Note: the PDK is modified. The flow below ran on ASAP7 with modified .lib files, in which the cells' delays, pin capacitances and power were randomly rescaled. The results are therefore not those of the original ASAP7. The other PDK files (.lef, .gds, wire RC) are unchanged.

<file path="src/rtl/proc_pkg.sv">
// Shared loader definitions: default frame header, default
// imem address width and the loader state encoding.
package proc_pkg;

  localparam int unsigned ADDR_W_DEF = 12;
  localparam logic [7:0]  HEADER_DEF = 8'hA5;

  typedef enum logic [2:0] {
    S_IDLE,
    S_LEN_LO,
    S_LEN_HI,
    S_DATA,
    S_CSUM
  } ld_state_t;

endpackage

</file>
<file path="src/rtl/imem_loader_word_packer.sv">
// word_packer: shifts bytes into a little-endian 32-bit word.
// Ports: clk, rst_n, i_clr, i_valid, i_byte -> o_word, o_done.
module word_packer (
  input  logic        clk,
  input  logic        rst_n,
  input  logic        i_clr,
  input  logic        i_valid,
  input  logic [7:0]  i_byte,
  output logic [31:0] o_word,
  output logic        o_done
);

  logic [23:0] r_word;
  logic [1:0]  r_idx;

  // Strobe and full word are combinational so the
  // parent can register them on the 4th-byte edge.
  assign o_done = i_valid & (r_idx == 2'd3);
  assign o_word = {i_byte, r_word};

  always_ff @(posedge clk or negedge rst_n) begin
    if (!rst_n) begin
      r_word <= '0;
      r_idx  <= '0;
    end else if (i_clr) begin
      r_word <= '0;
      r_idx  <= '0;
    end else if (i_valid) begin
      unique case (r_idx)
        2'd0:    r_word[7:0]   <= i_byte;
        2'd1:    r_word[15:8]  <= i_byte;
        2'd2:    r_word[23:16] <= i_byte;
        default: r_word        <= '0;
      endcase
      r_idx <= r_idx + 2'd1;
    end
  end

endmodule

</file>
<file path="src/rtl/imem_loader.sv">
// imem_loader: framed byte stream -> sequential imem writes.
// Ports: clk, reset(n), in_*, imem_*, cpu_hold, load_done/err.
import proc_pkg::*;

module imem_loader #(
  parameter int unsigned ADDR_W = ADDR_W_DEF,
  parameter logic [7:0]  HEADER = HEADER_DEF
) (
  input  logic              clk,
  input  logic              reset,
  input  logic [7:0]        in_data,
  input  logic              in_valid,
  output logic              in_ready,
  output logic              imem_we,
  output logic [ADDR_W-1:0] imem_addr,
  output logic [31:0]       imem_wdata,
  output logic              cpu_hold,
  output logic              load_done,
  output logic              load_err
);

  ld_state_t r_state;
  ld_state_t w_next;

  logic              r_ready;
  logic              r_we;
  logic [ADDR_W-1:0] r_addr;
  logic [31:0]       r_wdata;
  logic              r_hold;
  logic              r_done;
  logic              r_err;
  logic [7:0]        r_len_lo;
  logic [15:0]       r_len;
  logic [ADDR_W:0]   r_widx;
  logic [7:0]        r_xor;

  logic        w_acc;
  logic [15:0] w_len;
  logic        w_len_bad;
  logic        w_last;
  logic        w_pk_clr;
  logic        w_pk_vld;
  logic        w_pk_done;
  logic [31:0] w_pk_word;

  assign in_ready   = r_ready;
  assign imem_we    = r_we;
  assign imem_addr  = r_addr;
  assign imem_wdata = r_wdata;
  assign cpu_hold   = r_hold;
  assign load_done  = r_done;
  assign load_err   = r_err;

  assign w_acc     = in_valid & r_ready;
  assign w_len     = {in_data, r_len_lo};
  assign w_len_bad = (w_len == 16'd0) ||
                     (32'(w_len) > (32'd1 << ADDR_W));
  // Index is one bit wider than the address so a
  // full-size frame ends without wrapping.
  assign w_last    = (32'(r_widx) + 32'd1) == 32'(r_len);
  assign w_pk_clr  = w_acc & (r_state == S_LEN_HI);
  assign w_pk_vld  = w_acc & (r_state == S_DATA);

  word_packer u_pk (
    .clk     (clk),
    .rst_n   (reset),
    .i_clr   (w_pk_clr),
    .i_valid (w_pk_vld),
    .i_byte  (in_data),
    .o_word  (w_pk_word),
    .o_done  (w_pk_done)
  );

  always_ff @(posedge clk or negedge reset) begin
    if (!reset) r_state <= S_IDLE;
    else        r_state <= w_next;
  end

  always_comb begin
    w_next = r_state;
    unique case (r_state)
      S_IDLE:
        if (w_acc && in_data == HEADER) w_next = S_LEN_LO;
      S_LEN_LO:
        if (w_acc) w_next = S_LEN_HI;
      S_LEN_HI:
        if (w_acc) w_next = w_len_bad ? S_IDLE : S_DATA;
      S_DATA:
        if (w_pk_done && w_last) w_next = S_CSUM;
      S_CSUM:
        if (w_acc) w_next = S_IDLE;
      default:
        w_next = S_IDLE;
    endcase
  end

  always_ff @(posedge clk or negedge reset) begin
    if (!reset) begin
      r_ready  <= 1'b0;
      r_we     <= 1'b0;
      r_addr   <= '0;
      r_wdata  <= '0;
      r_hold   <= 1'b1;
      r_done   <= 1'b0;
      r_err    <= 1'b0;
      r_len_lo <= '0;
      r_len    <= '0;
      r_widx   <= '0;
      r_xor    <= '0;
    end else begin
      r_ready <= 1'b1;
      r_we    <= 1'b0;
      r_done  <= 1'b0;
      if (w_acc) begin
        unique case (r_state)
          S_IDLE:
            if (in_data == HEADER) begin
              r_hold <= 1'b1;
              r_err  <= 1'b0;
            end
          S_LEN_LO:
            r_len_lo <= in_data;
          S_LEN_HI: begin
            r_len <= w_len;
            if (w_len_bad) begin
              r_err <= 1'b1;
            end else begin
              r_widx <= '0;
              r_xor  <= '0;
            end
          end
          S_DATA: begin
            r_xor <= r_xor ^ in_data;
            if (w_pk_done) begin
              r_we    <= 1'b1;
              r_addr  <= r_widx[ADDR_W-1:0];
              r_wdata <= w_pk_word;
              r_widx  <= r_widx + 1'b1;
            end
          end
          S_CSUM:
            if (in_data == r_xor) begin
              r_done <= 1'b1;
              r_hold <= 1'b0;
            end else begin
              r_err <= 1'b1;
            end
          default: ;
        endcase
      end
    end
  end

endmodule
</file>
<file path="config.mk">
export PLATFORM = asap7
export DESIGN_NAME = imem_loader
export DESIGN_NICKNAME = d
export VERILOG_FILES = /design/src/rtl/proc_pkg.sv /design/src/rtl/imem_loader_word_packer.sv /design/src/rtl/imem_loader.sv
export SDC_FILE = /design/constraint.sdc
export NUM_CORES = 1
export LEC_CHECK = 0
export ABC_AREA = 1
export BUFFER_PORTS_ARGS = -buffer_cell BUFx2_ASAP7_75t_R
export CAP_MARGIN = 20
export CORE_MARGIN = 1
export CORE_UTILIZATION = 35
export CORNER = TC
export CTS_BUF_LIST = BUFx8_ASAP7_75t_R
export DETAILED_ROUTE_END_ITERATION = 10
export GPL_ROUTABILITY_DRIVEN = 0
export HOLD_SLACK_MARGIN = 15.0
export PLACE_DENSITY = 0.57
export SYNTH_ARGS = -nofsm -noshare
export SYNTH_HDL_FRONTEND = slang
export SYNTH_HIERARCHICAL = 1
export SYNTH_MINIMUM_KEEP_SIZE = 0
export SYNTH_SLANG_ARGS = --single-unit
export TC_NLDM_LIB_FILES = /design/modified/asap7sc7p5t_AO_RVT_TT_nldm_211120.lib /design/modified/asap7sc7p5t_INVBUF_RVT_TT_nldm_220122.lib /design/modified/asap7sc7p5t_OA_RVT_TT_nldm_211120.lib /design/modified/asap7sc7p5t_SIMPLE_RVT_TT_nldm_211120.lib /design/modified/asap7sc7p5t_SEQ_RVT_TT_nldm_220123.lib
</file>
<file path="constraint.sdc">
# times in ps, capacitances in fF
create_clock -name clk -period 360 [get_ports clk]
set_clock_uncertainty 20 [all_clocks]
set_input_delay 0 -clock clk [delete_from_list [all_inputs] [get_ports clk]]
set_output_delay 0 -clock clk [all_outputs]
set_load 5 [all_outputs]
</file>
<file path="asap7_excerpts/config.mk">
# From asap7/config.mk (excerpt)
# A value set with ?= is a default, which the design's own settings replace.
export DONT_USE_CELLS          = *x1p*_ASAP7* *xp*_ASAP7*
export DONT_USE_CELLS          += SDF* ICG*
export MIN_ROUTING_LAYER       ?= M2
export MIN_CLK_ROUTING_LAYER   ?= M4
export MAX_ROUTING_LAYER       ?= M7
</file>
<file path="asap7_excerpts/tech.lef">
# From asap7/lef/asap7_tech_1x_201209.lef (excerpt)
LAYER M2
  TYPE ROUTING ;
  DIRECTION HORIZONTAL ;
  WIDTH 0.018 ;
  PITCH 0.045 0.036 ;
END M2
LAYER M3
  TYPE ROUTING ;
  DIRECTION VERTICAL ;
  PITCH 0.036 ;
  WIDTH 0.018 ;
END M3
LAYER M4
  TYPE ROUTING ;
  DIRECTION HORIZONTAL ;
  PITCH 0.048 ;
  WIDTH 0.024 ;
END M4
LAYER M5
  TYPE ROUTING ;
  DIRECTION VERTICAL ;
  PITCH 0.048 ;
  WIDTH 0.024 ;
END M5
LAYER M6
  TYPE ROUTING ;
  DIRECTION HORIZONTAL ;
  PITCH 0.064 ;
  WIDTH 0.032 ;
END M6
LAYER M7
  TYPE ROUTING ;
  DIRECTION VERTICAL ;
  PITCH 0.064 ;
  WIDTH 0.032 ;
  TYPE ROUTING ;
  DIRECTION VERTICAL ;
END M7
# From asap7/lef/asap7sc7p5t_28_R_1x_220121a.lef (excerpt)
SITE asap7sc7p5t
  CLASS CORE ;
  SIZE 0.054 BY 0.270 ;
END asap7sc7p5t
</file>
<file path="asap7_excerpts/setRC.tcl">
# From asap7/setRC.tcl (excerpt)
# kohm/um and fF/um, for estimates until the routed wires are extracted.
set_layer_rc -layer M2 -resistance 4.62311E-02 -capacitance 1.84542E-01
set_layer_rc -layer M3 -resistance 3.63251E-02 -capacitance 1.53955E-01
set_layer_rc -layer M4 -resistance 2.03083E-02 -capacitance 1.89434E-01
set_layer_rc -layer M5 -resistance 1.93005E-02 -capacitance 1.71593E-01
set_layer_rc -layer M6 -resistance 1.18619E-02 -capacitance 1.76146E-01
set_layer_rc -layer M7 -resistance 1.25311E-02 -capacitance 1.47030E-01
set_wire_rc -signal -resistance 3.23151E-02 -capacitance 1.73323E-01
set_wire_rc -clock -resistance 5.13971E-02 -capacitance 1.44549E-01
</file>
<file path="asap7_excerpts/modified/cells.lib">
/* modified .lib: these are not the original PDK's values */
/* An excerpt, not the whole library; the values are the modified ones that the flow read. Cells:
   for some kinds of gate, the type with the most total area after synthesis. Some cells of the
   worst setup path after synthesis are included. Delay tables are given for some arcs of that path,
   cut to the rows and columns near its slews and loads. The other tables are samples, cut to their
   first index points. Units and nominal conditions, the same in each file, are given once. Other
   cells, attributes and tables are omitted. */
/* /design/modified/asap7sc7p5t_AO_RVT_TT_nldm_211120.lib (modified) */
library (asap7sc7p5t_AO_RVT_TT_nldm_211120) {
  delay_model : table_lookup;
  capacitive_load_unit (1,ff);
  leakage_power_unit : "1pW";
  time_unit : "1ps";
  voltage_unit : "1V";
  nom_voltage : 0.7;
  lu_table_template (delay_template_7x7_x1) {
    variable_1 : input_net_transition;
    variable_2 : total_output_net_capacitance;
  }
  cell (AO21x1_ASAP7_75t_R) {
    area : 0.08748;
    leakage_power () {
      value : 74.0131;
    }
    pin (Y) {
      direction : output;
      function : "(A1 * A2) + (B)";
      max_capacitance : 46.08;
      timing () {
        related_pin : "A2";
        timing_sense : positive_unate;
        timing_type : combinational;
        cell_rise (delay_template_7x7_x1) {
          index_1 ("10, 20");
          index_2 ("0.72, 1.44");
          values ( \
            "17.2294, 20.3264", \
            "19.9497, 23.0354" \
          );
        }
      }
    }
    pin (A1) {
      direction : input;
      capacitance : 0.533784;
    }
    pin (A2) {
      direction : input;
      capacitance : 0.547219;
    }
    pin (B) {
      direction : input;
      capacitance : 0.547908;
    }
  }
}
/* /design/modified/asap7sc7p5t_INVBUF_RVT_TT_nldm_220122.lib (modified) */
library (asap7sc7p5t_INVBUF_RVT_TT_nldm_211120) {
  lu_table_template (delay_template_7x7_x1) {
    variable_1 : input_net_transition;
    variable_2 : total_output_net_capacitance;
  }
  power_lut_template (power_template_7x7_x1) {
    variable_1 : input_transition_time;
    variable_2 : total_output_net_capacitance;
  }
  cell (BUFx2_ASAP7_75t_R) {
    area : 0.0729;
    leakage_power () {
      value : 91.4054;
    }
    pin (Y) {
      direction : output;
      function : "A";
      max_capacitance : 92.16;
    }
    pin (A) {
      direction : input;
      capacitance : 0.560993;
    }
  }
  cell (BUFx6f_ASAP7_75t_R) {
    area : 0.1458;
    pin (Y) {
      direction : output;
      function : "A";
      max_capacitance : 184.32;
      timing () {
        related_pin : "A";
        timing_sense : positive_unate;
        timing_type : combinational;
        cell_rise (delay_template_7x7_x1) {
          index_1 ("5, 10, 20, 40");
          index_2 ("5.76, 11.52");
          values ( \
            "15.3994, 19.2266", \
            "16.9528, 20.7855", \
            "19.919, 23.7358", \
            "24.4716, 28.3304" \
          );
        }
      }
    }
    pin (A) {
      direction : input;
      capacitance : 1.26301;
    }
  }
  cell (INVx1_ASAP7_75t_R) {
    area : 0.04374;
    leakage_power () {
      value : 26.091;
    }
    pin (Y) {
      direction : output;
      function : "!A";
      max_capacitance : 46.08;
      timing () {
        related_pin : "A";
        timing_sense : negative_unate;
        timing_type : combinational;
        cell_rise (delay_template_7x7_x1) {
          index_1 ("10, 20");
          index_2 ("2.88, 5.76");
          values ( \
            "9.34897, 15.5185", \
            "11.4289, 17.5271" \
          );
        }
        cell_fall (delay_template_7x7_x1) {
          index_1 ("10, 20, 40");
          index_2 ("1.44, 2.88, 5.76");
          values ( \
            "5.48618, 8.01187, 13.0406", \
            "7.22212, 9.93692, 14.9564", \
            "9.6242, 13.2749, 18.9265" \
          );
        }
      }
      internal_power () {
        related_pin : "A";
        rise_power (power_template_7x7_x1) {
          index_1 ("5, 10, 20");
          index_2 ("0.72, 1.44");
          values ( \
            "0.0826717, 0.0848348", \
            "0.0790412, 0.0810818", \
            "0.0777682, 0.0790582" \
          );
        }
      }
    }
    pin (A) {
      direction : input;
      capacitance : 0.446348;
    }
  }
}
/* /design/modified/asap7sc7p5t_OA_RVT_TT_nldm_211120.lib (modified) */
library (asap7sc7p5t_OA_RVT_TT_nldm_211120) {
  lu_table_template (delay_template_7x7_x1) {
    variable_1 : input_net_transition;
    variable_2 : total_output_net_capacitance;
  }
  cell (OA21x2_ASAP7_75t_R) {
    area : 0.10206;
    leakage_power () {
      value : 149.37;
    }
    pin (Y) {
      direction : output;
      function : "(A1 * B) + (A2 * B)";
      max_capacitance : 92.16;
      timing () {
        related_pin : "A1";
        timing_sense : positive_unate;
        timing_type : combinational;
        cell_rise (delay_template_7x7_x1) {
          index_1 ("5, 10, 20");
          index_2 ("1.44, 2.88");
          values ( \
            "19.5625, 22.9828", \
            "20.973, 24.391", \
            "24.0431, 27.4092" \
          );
        }
      }
    }
    pin (A1) {
      direction : input;
      capacitance : 0.510309;
    }
    pin (A2) {
      direction : input;
      capacitance : 0.5381;
    }
    pin (B) {
      direction : input;
      capacitance : 0.526842;
    }
  }
}
/* /design/modified/asap7sc7p5t_SIMPLE_RVT_TT_nldm_211120.lib (modified) */
library (asap7sc7p5t_SIMPLE_RVT_TT_nldm_211120) {
  lu_table_template (delay_template_7x7_x1) {
    variable_1 : input_net_transition;
    variable_2 : total_output_net_capacitance;
  }
  power_lut_template (power_template_7x7_x1) {
    variable_1 : input_transition_time;
    variable_2 : total_output_net_capacitance;
  }
  cell (AND2x2_ASAP7_75t_R) {
    area : 0.08748;
    pin (Y) {
      direction : output;
      function : "(A * B)";
      max_capacitance : 92.16;
      timing () {
        related_pin : "B";
        timing_sense : positive_unate;
        timing_type : combinational;
        cell_rise (delay_template_7x7_x1) {
          index_1 ("5, 10, 20");
          index_2 ("1.44, 2.88");
          values ( \
            "14.3467, 17.0198", \
            "15.5711, 18.2391", \
            "17.8267, 20.475" \
          );
        }
      }
    }
    pin (A) {
      direction : input;
      capacitance : 0.449493;
    }
    pin (B) {
      direction : input;
      capacitance : 0.489479;
    }
  }
  cell (AND3x1_ASAP7_75t_R) {
    area : 0.08748;
    leakage_power () {
      value : 68.5168;
    }
    pin (Y) {
      direction : output;
      function : "(A * B * C)";
      max_capacitance : 46.08;
    }
    pin (A) {
      direction : input;
      capacitance : 0.548472;
    }
    pin (B) {
      direction : input;
      capacitance : 0.514304;
    }
    pin (C) {
      direction : input;
      capacitance : 0.51363;
    }
  }
  cell (MAJx2_ASAP7_75t_R) {
    area : 0.13122;
    leakage_power () {
      value : 200.574;
    }
    pin (Y) {
      direction : output;
      function : "(A * B) + (A * C) + (B * C)";
      max_capacitance : 92.16;
      timing () {
        related_pin : "A";
        timing_sense : positive_unate;
        timing_type : combinational;
        cell_rise (delay_template_7x7_x1) {
          index_1 ("5, 10, 20");
          index_2 ("1.44, 2.88, 5.76");
          values ( \
            "19.4078, 22.8516, 28.699", \
            "20.7289, 24.1659, 30.013", \
            "23.6259, 27.0494, 32.8958" \
          );
        }
      }
    }
    pin (A) {
      direction : input;
      capacitance : 0.537856;
    }
    pin (B) {
      direction : input;
      capacitance : 1.01494;
    }
    pin (C) {
      direction : input;
      capacitance : 0.863109;
    }
  }
  cell (NAND2x1_ASAP7_75t_R) {
    area : 0.08748;
    leakage_power () {
      value : 61.1278;
    }
    pin (Y) {
      direction : output;
      function : "(!A) + (!B)";
      max_capacitance : 46.08;
      timing () {
        related_pin : "A";
        timing_sense : negative_unate;
        timing_type : combinational;
        cell_rise (delay_template_7x7_x1) {
          index_1 ("5, 10");
          index_2 ("0.72, 1.44, 2.88");
          values ( \
            "6.53757, 8.40502, 12.0474", \
            "7.61827, 9.54702, 13.1772" \
          );
        }
      }
    }
    pin (A) {
      direction : input;
      capacitance : 0.752539;
    }
    pin (B) {
      direction : input;
      capacitance : 0.752652;
    }
  }
  cell (NOR2x1_ASAP7_75t_R) {
    area : 0.08748;
    leakage_power () {
      value : 50.0583;
    }
    pin (Y) {
      direction : output;
      function : "(!A * !B)";
      max_capacitance : 46.08;
      internal_power () {
        related_pin : "B";
        rise_power (power_template_7x7_x1) {
          index_1 ("5, 10");
          index_2 ("0.72, 1.44");
          values ( \
            "0.184746, 0.188366", \
            "0.178889, 0.18446" \
          );
        }
      }
    }
    pin (A) {
      direction : input;
      capacitance : 0.771047;
    }
    pin (B) {
      direction : input;
      capacitance : 0.783229;
    }
  }
  cell (NOR2x2_ASAP7_75t_R) {
    area : 0.1458;
    pin (Y) {
      direction : output;
      function : "(!A * !B)";
      max_capacitance : 92.16;
      timing () {
        related_pin : "A";
        timing_sense : negative_unate;
        timing_type : combinational;
        cell_rise (delay_template_7x7_x1) {
          index_1 ("5, 10");
          index_2 ("2.88, 5.76, 11.52");
          values ( \
            "6.77342, 9.90132, 16.1027", \
            "7.61266, 10.7562, 16.9625" \
          );
        }
      }
    }
    pin (A) {
      direction : input;
      capacitance : 1.48671;
    }
    pin (B) {
      direction : input;
      capacitance : 1.57914;
    }
  }
  cell (OR3x1_ASAP7_75t_R) {
    area : 0.08748;
    leakage_power () {
      value : 93.8472;
    }
    pin (Y) {
      direction : output;
      function : "(A) + (B) + (C)";
      max_capacitance : 46.08;
      timing () {
        related_pin : "A";
        timing_sense : positive_unate;
        timing_type : combinational;
        cell_rise (delay_template_7x7_x1) {
          index_1 ("5, 10");
          index_2 ("0.72, 1.44");
          values ( \
            "11.309, 13.9102", \
            "12.7333, 15.3297" \
          );
        }
      }
    }
    pin (A) {
      direction : input;
      capacitance : 0.473207;
    }
    pin (B) {
      direction : input;
      capacitance : 0.44245;
    }
    pin (C) {
      direction : input;
      capacitance : 0.442678;
    }
  }
  cell (TIEHIx1_ASAP7_75t_R) {
    area : 0.04374;
    leakage_power () {
      value : 0.73654;
    }
    pin (H) {
      direction : output;
      function : "1";
    }
  }
  cell (XOR2x2_ASAP7_75t_R) {
    area : 0.16038;
    leakage_power () {
      value : 138.791;
    }
    pin (Y) {
      direction : output;
      function : "(A * !B) + (!A * B)";
      max_capacitance : 92.16;
      timing () {
        related_pin : "A";
        timing_sense : positive_unate;
        timing_type : combinational;
        when : "!B";
        cell_rise (delay_template_7x7_x1) {
          index_1 ("5, 10");
          index_2 ("1.44, 2.88");
          values ( \
            "15.0063, 17.5513", \
            "15.7921, 18.3354" \
          );
        }
      }
    }
    pin (A) {
      direction : input;
      capacitance : 0.73667;
    }
    pin (B) {
      direction : input;
      capacitance : 0.777625;
    }
  }
}
/* /design/modified/asap7sc7p5t_SEQ_RVT_TT_nldm_220123.lib (modified) */
library (asap7sc7p5t_SEQ_RVT_TT_nldm_220123) {
  lu_table_template (delay_template_7x7) {
    variable_1 : input_net_transition;
    variable_2 : total_output_net_capacitance;
  }
  power_lut_template (passive_power_template_7x1) {
    variable_1 : input_transition_time;
  }
  cell (DFFASRHQNx1_ASAP7_75t_R) {
    area : 0.37908;
    leakage_power () {
      value : 300.097;
    }
    pin (QN) {
      direction : output;
      function : "IQN";
      max_capacitance : 46.08;
      timing () {
        related_pin : "CLK";
        timing_sense : non_unate;
        timing_type : rising_edge;
        cell_fall (delay_template_7x7) {
          index_1 ("5, 10");
          index_2 ("0.72, 1.44, 2.88");
          values ( \
            "30.8666, 34.2985, 39.6575", \
            "31.8764, 35.3162, 40.6778" \
          );
        }
      }
    }
    pin (CLK) {
      direction : input;
      capacitance : 0.486044;
      internal_power () {
        when : "(!D * !RESETN * !SETN * !QN)";
        rise_power (passive_power_template_7x1) {
          index_1 ("5, 10, 20");
          values ( \
            "0.18157, 0.179593, 0.176275" \
          );
        }
      }
    }
    pin (D) {
      direction : input;
      capacitance : 0.589763;
    }
    pin (RESETN) {
      direction : input;
      capacitance : 0.776779;
    }
    pin (SETN) {
      direction : input;
      capacitance : 1.13342;
    }
    ff (IQN,IQNN) {
      clear : "!SETN";
      clocked_on : "CLK";
      next_state : "!D";
      preset : "!RESETN";
    }
  }
}
</file>
# results with the modified .lib
; Use of the excerpt's cells after synthesis
[synth_cells_by_type]
columns = lib_cell, n, area_um2
row1 = DFFASRHQNx1, 123, 46.627
row2 = NOR2x1, 200, 17.496
row3 = INVx1, 158, 6.911
row4 = NAND2x1, 69, 6.036
row5 = AO21x1, 60, 5.249
row6 = XOR2x2, 11, 1.764
row7 = BUFx2, 20, 1.458
row8 = AND3x1, 15, 1.312
row9 = AND2x2, 13, 1.137
row10 = OA21x2, 10, 1.021
row11 = NOR2x2, 5, 0.729
row12 = BUFx6f, 2, 0.292
row13 = MAJx2, 1, 0.131
row14 = OR3x1, 1, 0.087
row15 = TIEHIx1, 2, 0.087
row16 = types not in the excerpt (12), 79, 10.862
row17 = all cells, 769, 101.200

; Worst setup path after synthesis, arc by arc
; No wires, ideal clock.
[synth_launch]
kind = reg2reg
launch_clk_at_ps = 0.0
[synth_path_arcs]
columns = lib_cell, arc, edge_in_out, input_transition_ps, load_cap_fF, cell_delay_ps
row1 = DFFASRHQNx1, CLK->QN, rise->fall, 0.0, 1.39, 33.0
row2 = INVx1, A->Y, fall->rise, 16.1, 3.11, 11.1
row3 = AND3x1, B->Y, rise->rise, 16.4, 2.21, 24.2
row4 = INVx1, A->Y, rise->fall, 18.8, 2.35, 8.7
row5 = NOR2x2, B->Y, fall->rise, 10.6, 3.92, 8.3
row6 = INVx1, A->Y, rise->fall, 12.0, 3.41, 9.3
row7 = NOR2x1, B->Y, fall->rise, 13.5, 2.56, 10.0
row8 = AND2x2, B->Y, rise->rise, 15.0, 2.73, 19.1
row9 = INVx1, A->Y, rise->fall, 12.8, 2.26, 7.4
row10 = NOR2x2, A->Y, fall->rise, 9.7, 5.19, 10.1
row11 = BUFx6f, A->Y, rise->rise, 14.9, 7.33, 19.5
row12 = BUFx3, A->Y, rise->rise, 13.6, 5.47, 22.0
row13 = AO21x1, A2->Y, rise->rise, 18.2, 0.59, 18.9
[synth_capture]
t_arrival_ps = 201.8
t_required_ps = 328.8
setup_slack_ps = 127.1

# results with the modified .lib
==> results.md <==
* Starting Density at 0.357
* Post-Syn Area per Cell at 0.132 um^2
* Seq cells post-synth at 123
* Yosys cell types at 27
* WL/cell at 1.59 um
* Die Width at 19.0 um
* Layout cell share with drive strength beyond 1 at 0.208
* Num CTS Buffers at 17
* Final Cycle Share at 0.906
* # DRC at 0
* Largest cells by area after synthesis: DFFASRHQNx1 46%, NOR2x1 17%, INVx1 6.8%
* Max FO, Critical Path at 51
* Tmin final at 326 ps
* Final worst slack at 33.9 ps
* TritonCTS clock tree: built
* Final setup violating endpoints at 0
* Setup TNS at 0 ps
* Dpl hpwl at 1260 um
* Vias in the first global route at 5769
* Status: completed
* Lkg Pwr at 62.7 nW
* H-tree depth at 4
* Hold Slack at 15.4 ps
* Critical path endpoint category: flip-flop
* Ports at 60
* Worst path max stage delay at 38 ps
* WP buf/inv at 6
* Remaining antenna violation count at 0
* Max-slew headroom at 0.469
* P per Cell Area at 11000 nW/um^2
* Total gr overflow at 0
* Largest family of logic cells by synthesized area: simple AND/OR/NAND/NOR gates
* Die area at 361 um^2
* WS Path Type: reg2reg
* DR WL M3 at 822 um
* # fillers at 1527
* Die Ht at 19.0 um
* Largest net degree at the start of global routing at 52
* Synth top area share at 0.461
* Worst vdd ir at 2.75 mV
* Nets at 1010
* Row Count at 62
* RSZ-0062 raised after global routing: no
* Worst-Margin Slew at 170 ps
* XOR/XNOR Fraction of Synth Area at 0.0192
* Required time of the worst setup path at 385 ps
* Sequential area share after synthesis at 0.461
* Max Fclk at 3070 MHz
* Syn-to-layout area delta at 20.2%
* CP startpoint kind: flip-flop
* Simple-gate portion of the synthesized area at 0.341
* Ys Warns at 33
* Via count at 6348
* Initial DRC count at 142
* Total Routing Usage GR at 0.0627
* Clock Latency Late Sink at 57 ps
* Placed cells at 1053
* Compound-Gate Fraction of Synth Area at 0.0758
* Post-Syn Instances at 769
* Worst Hold Class: reg2reg
* Max-Cap Viols at 0
* DR pass1 iterations at 3
* Leading area contributor after synthesis: DFFASRHQNx1
* Power Total at 1.34 mW
* Longest Clk Path Bufs at 2
* Crit-path cells: INVx1, AND3x1, INVx1, NOR2x2, INVx1, NOR2x1, AND2x2, INVx1, NOR2x2, BUFx10, AO21x1, BUFx2
* Pre-CTS setup slack at 68.7 ps
* M4 wire len at 97 um
* Total wire length at 1800 um
* DRT M2 WL at 844 um
* Data arrival time of the worst path at 351 ps
* CTS clk-pin slew, worst paths at 16 ps
* CORE AREA at 284 um^2
* CTS Root Cell: BUFx8
* CP top delay family: buffers and inverters
* Sink Count at 123
* Post-Syn Area at 101 um^2
* DR vias/cell at 5.59
* Pins over their slew limit at 0
* Ant diodes at 0
* Final Instance Count excl. Fillers at 1136
* Final Hold Fails at 0
* First-pass GRT wire length at 2890 um
* Post-synthesis adder-cell area fraction at 0.00130
* # port buffers at 59
* Crit-path most repeated cell: INVx1
* Slowest-stage cell, CP: BUFx10
-- worst reg2reg max path: cells and delay by family (launching register included) --
| family | cells | stage delay [ps] |
|---|---|---|
| AO/OA/AOI/OAI | 1 | 59 |
| AND/OR/NAND/NOR | 5 | 97 |
| buffers and inverters | 6 | 101 |
| flip-flops | 1 | 37 |
-- state kept, by name, summed over array words and instances, names as in the netlist, 2 cells and up --
signal and count:
u_pk/r_idx 2, r_state 3, r_len 16, r_len_lo 8
r_widx 13, imem_addr 12, r_xor 8, u_pk/r_word 24
imem_wdata 32
-- final timing paths --
check                                        from                    endpoint  slack, ps  cells after the start
setup / recovery           r_state[0]$_DFFE_PN0P_  imem_wdata[30]$_DFFE_PN0P_         34                     12
hold / removal               cpu_hold$_DFFE_PN1P_        cpu_hold$_DFFE_PN1P_         15                      1
setup reg to reg           r_state[0]$_DFFE_PN0P_  imem_wdata[30]$_DFFE_PN0P_         34                     12
hold reg to reg              cpu_hold$_DFFE_PN1P_        cpu_hold$_DFFE_PN1P_         15                      1
max in group asynchronous                   reset    imem_addr[5]$_DFFE_PN0P_        196                      7
min in group asynchronous                   reset  imem_wdata[26]$_DFFE_PN0P_         25                      7
-- synthesized netlist by cell type --
master and instances:
AND2x2 13, AND3x1 15, AND4x1 4, AND4x2 2, AO21x1 60, AOI21x1 8, BUFx12f 2, BUFx2 20
BUFx3 3, BUFx6f 2, DFFASRHQNx1 123, INVx1 158, INVx3 11, MAJx2 1, NAND2x1 69, NAND2x2 9
NAND3x1 2, NOR2x1 200, NOR2x2 5, NOR3x1 32, NOR3x2 1, OA21x2 10, OAI21x1 4, OR3x1 1
TIEHIx1 2, XNOR2x1 1, XOR2x2 11
-- layout make-up --
cell class / instances / area [um^2] / share of cell area
Sequential cell: 123 / 46.6 / 0.383
Multi-Input combinational cell: 448 / 44.2 / 0.364
Timing Repair Buffer: 116 / 8.85 / 0.0727
Inverter: 169 / 7.71 / 0.0634
Tie cell: 124 / 5.42 / 0.0446
Tap cell: 124 / 3.62 / 0.0297
Clock buffer: 17 / 2.97 / 0.0244
Clock inverter: 15 / 2.25 / 0.0185
-- layout by cell type, fill, tap and decap left out, drive strengths merged, types with 4 or more instances in the layout --
| cell type | n |
|---|---|
| NAND2 | 78 |
| AND2 | 13 |
| INV | 182 |
| AO21 | 60 |
| OA21 | 10 |
| XOR2 | 11 |
| AOI21 | 8 |
| AND4 | 6 |
| DFFASRHQN | 123 |
| OAI21 | 4 |
| NOR2 | 205 |
| AND3 | 15 |
| TIEHI | 124 |
| NOR3 | 33 |
| BUF | 133 |
-- cells by family after synthesis --
group | Yosys count
simple gates | 353
buf+inv | 196
flops | 123
compound gates | 82
xor+xnor | 12
other cells | 2
fa+ha+maj | 1
-- power breakdown --
part | leakage (nW) | switching, mW | internal [mW]
clock network | 3.99 | 0.197 | 0.112
logic | 36.0 | 0.365 | 0.199
registers | 22.7 | 0.0876 | 0.377
total | 62.7 | 0.650 | 0.687
-- metrics by stage --
stage               instance area [um^2]   util
detailed placement                   113  0.397
floorplan                            107      -
global route                         122  0.429
global placement                     113  0.397
finish                               122  0.429
CTS                                  122  0.429
-- layer usage --
layer	track usage	up-vias	part of all wire
M2	0.160	3495	0.47
M1	-	2600	-
M3	0.114	216	0.46
M4	0.0181	37	0.054
M7	0	-	0
M6	0	0	0
M5	0.0168	0	0.022
-- what timing repair did --
item / in CTS / in global routing
setup buffers: 0 / 0
hold endpoints to repair: 206 / 0
resized for setup: 0 / 0
hold buffers: 51 / 0
Power figures use the tool's default switching activity.
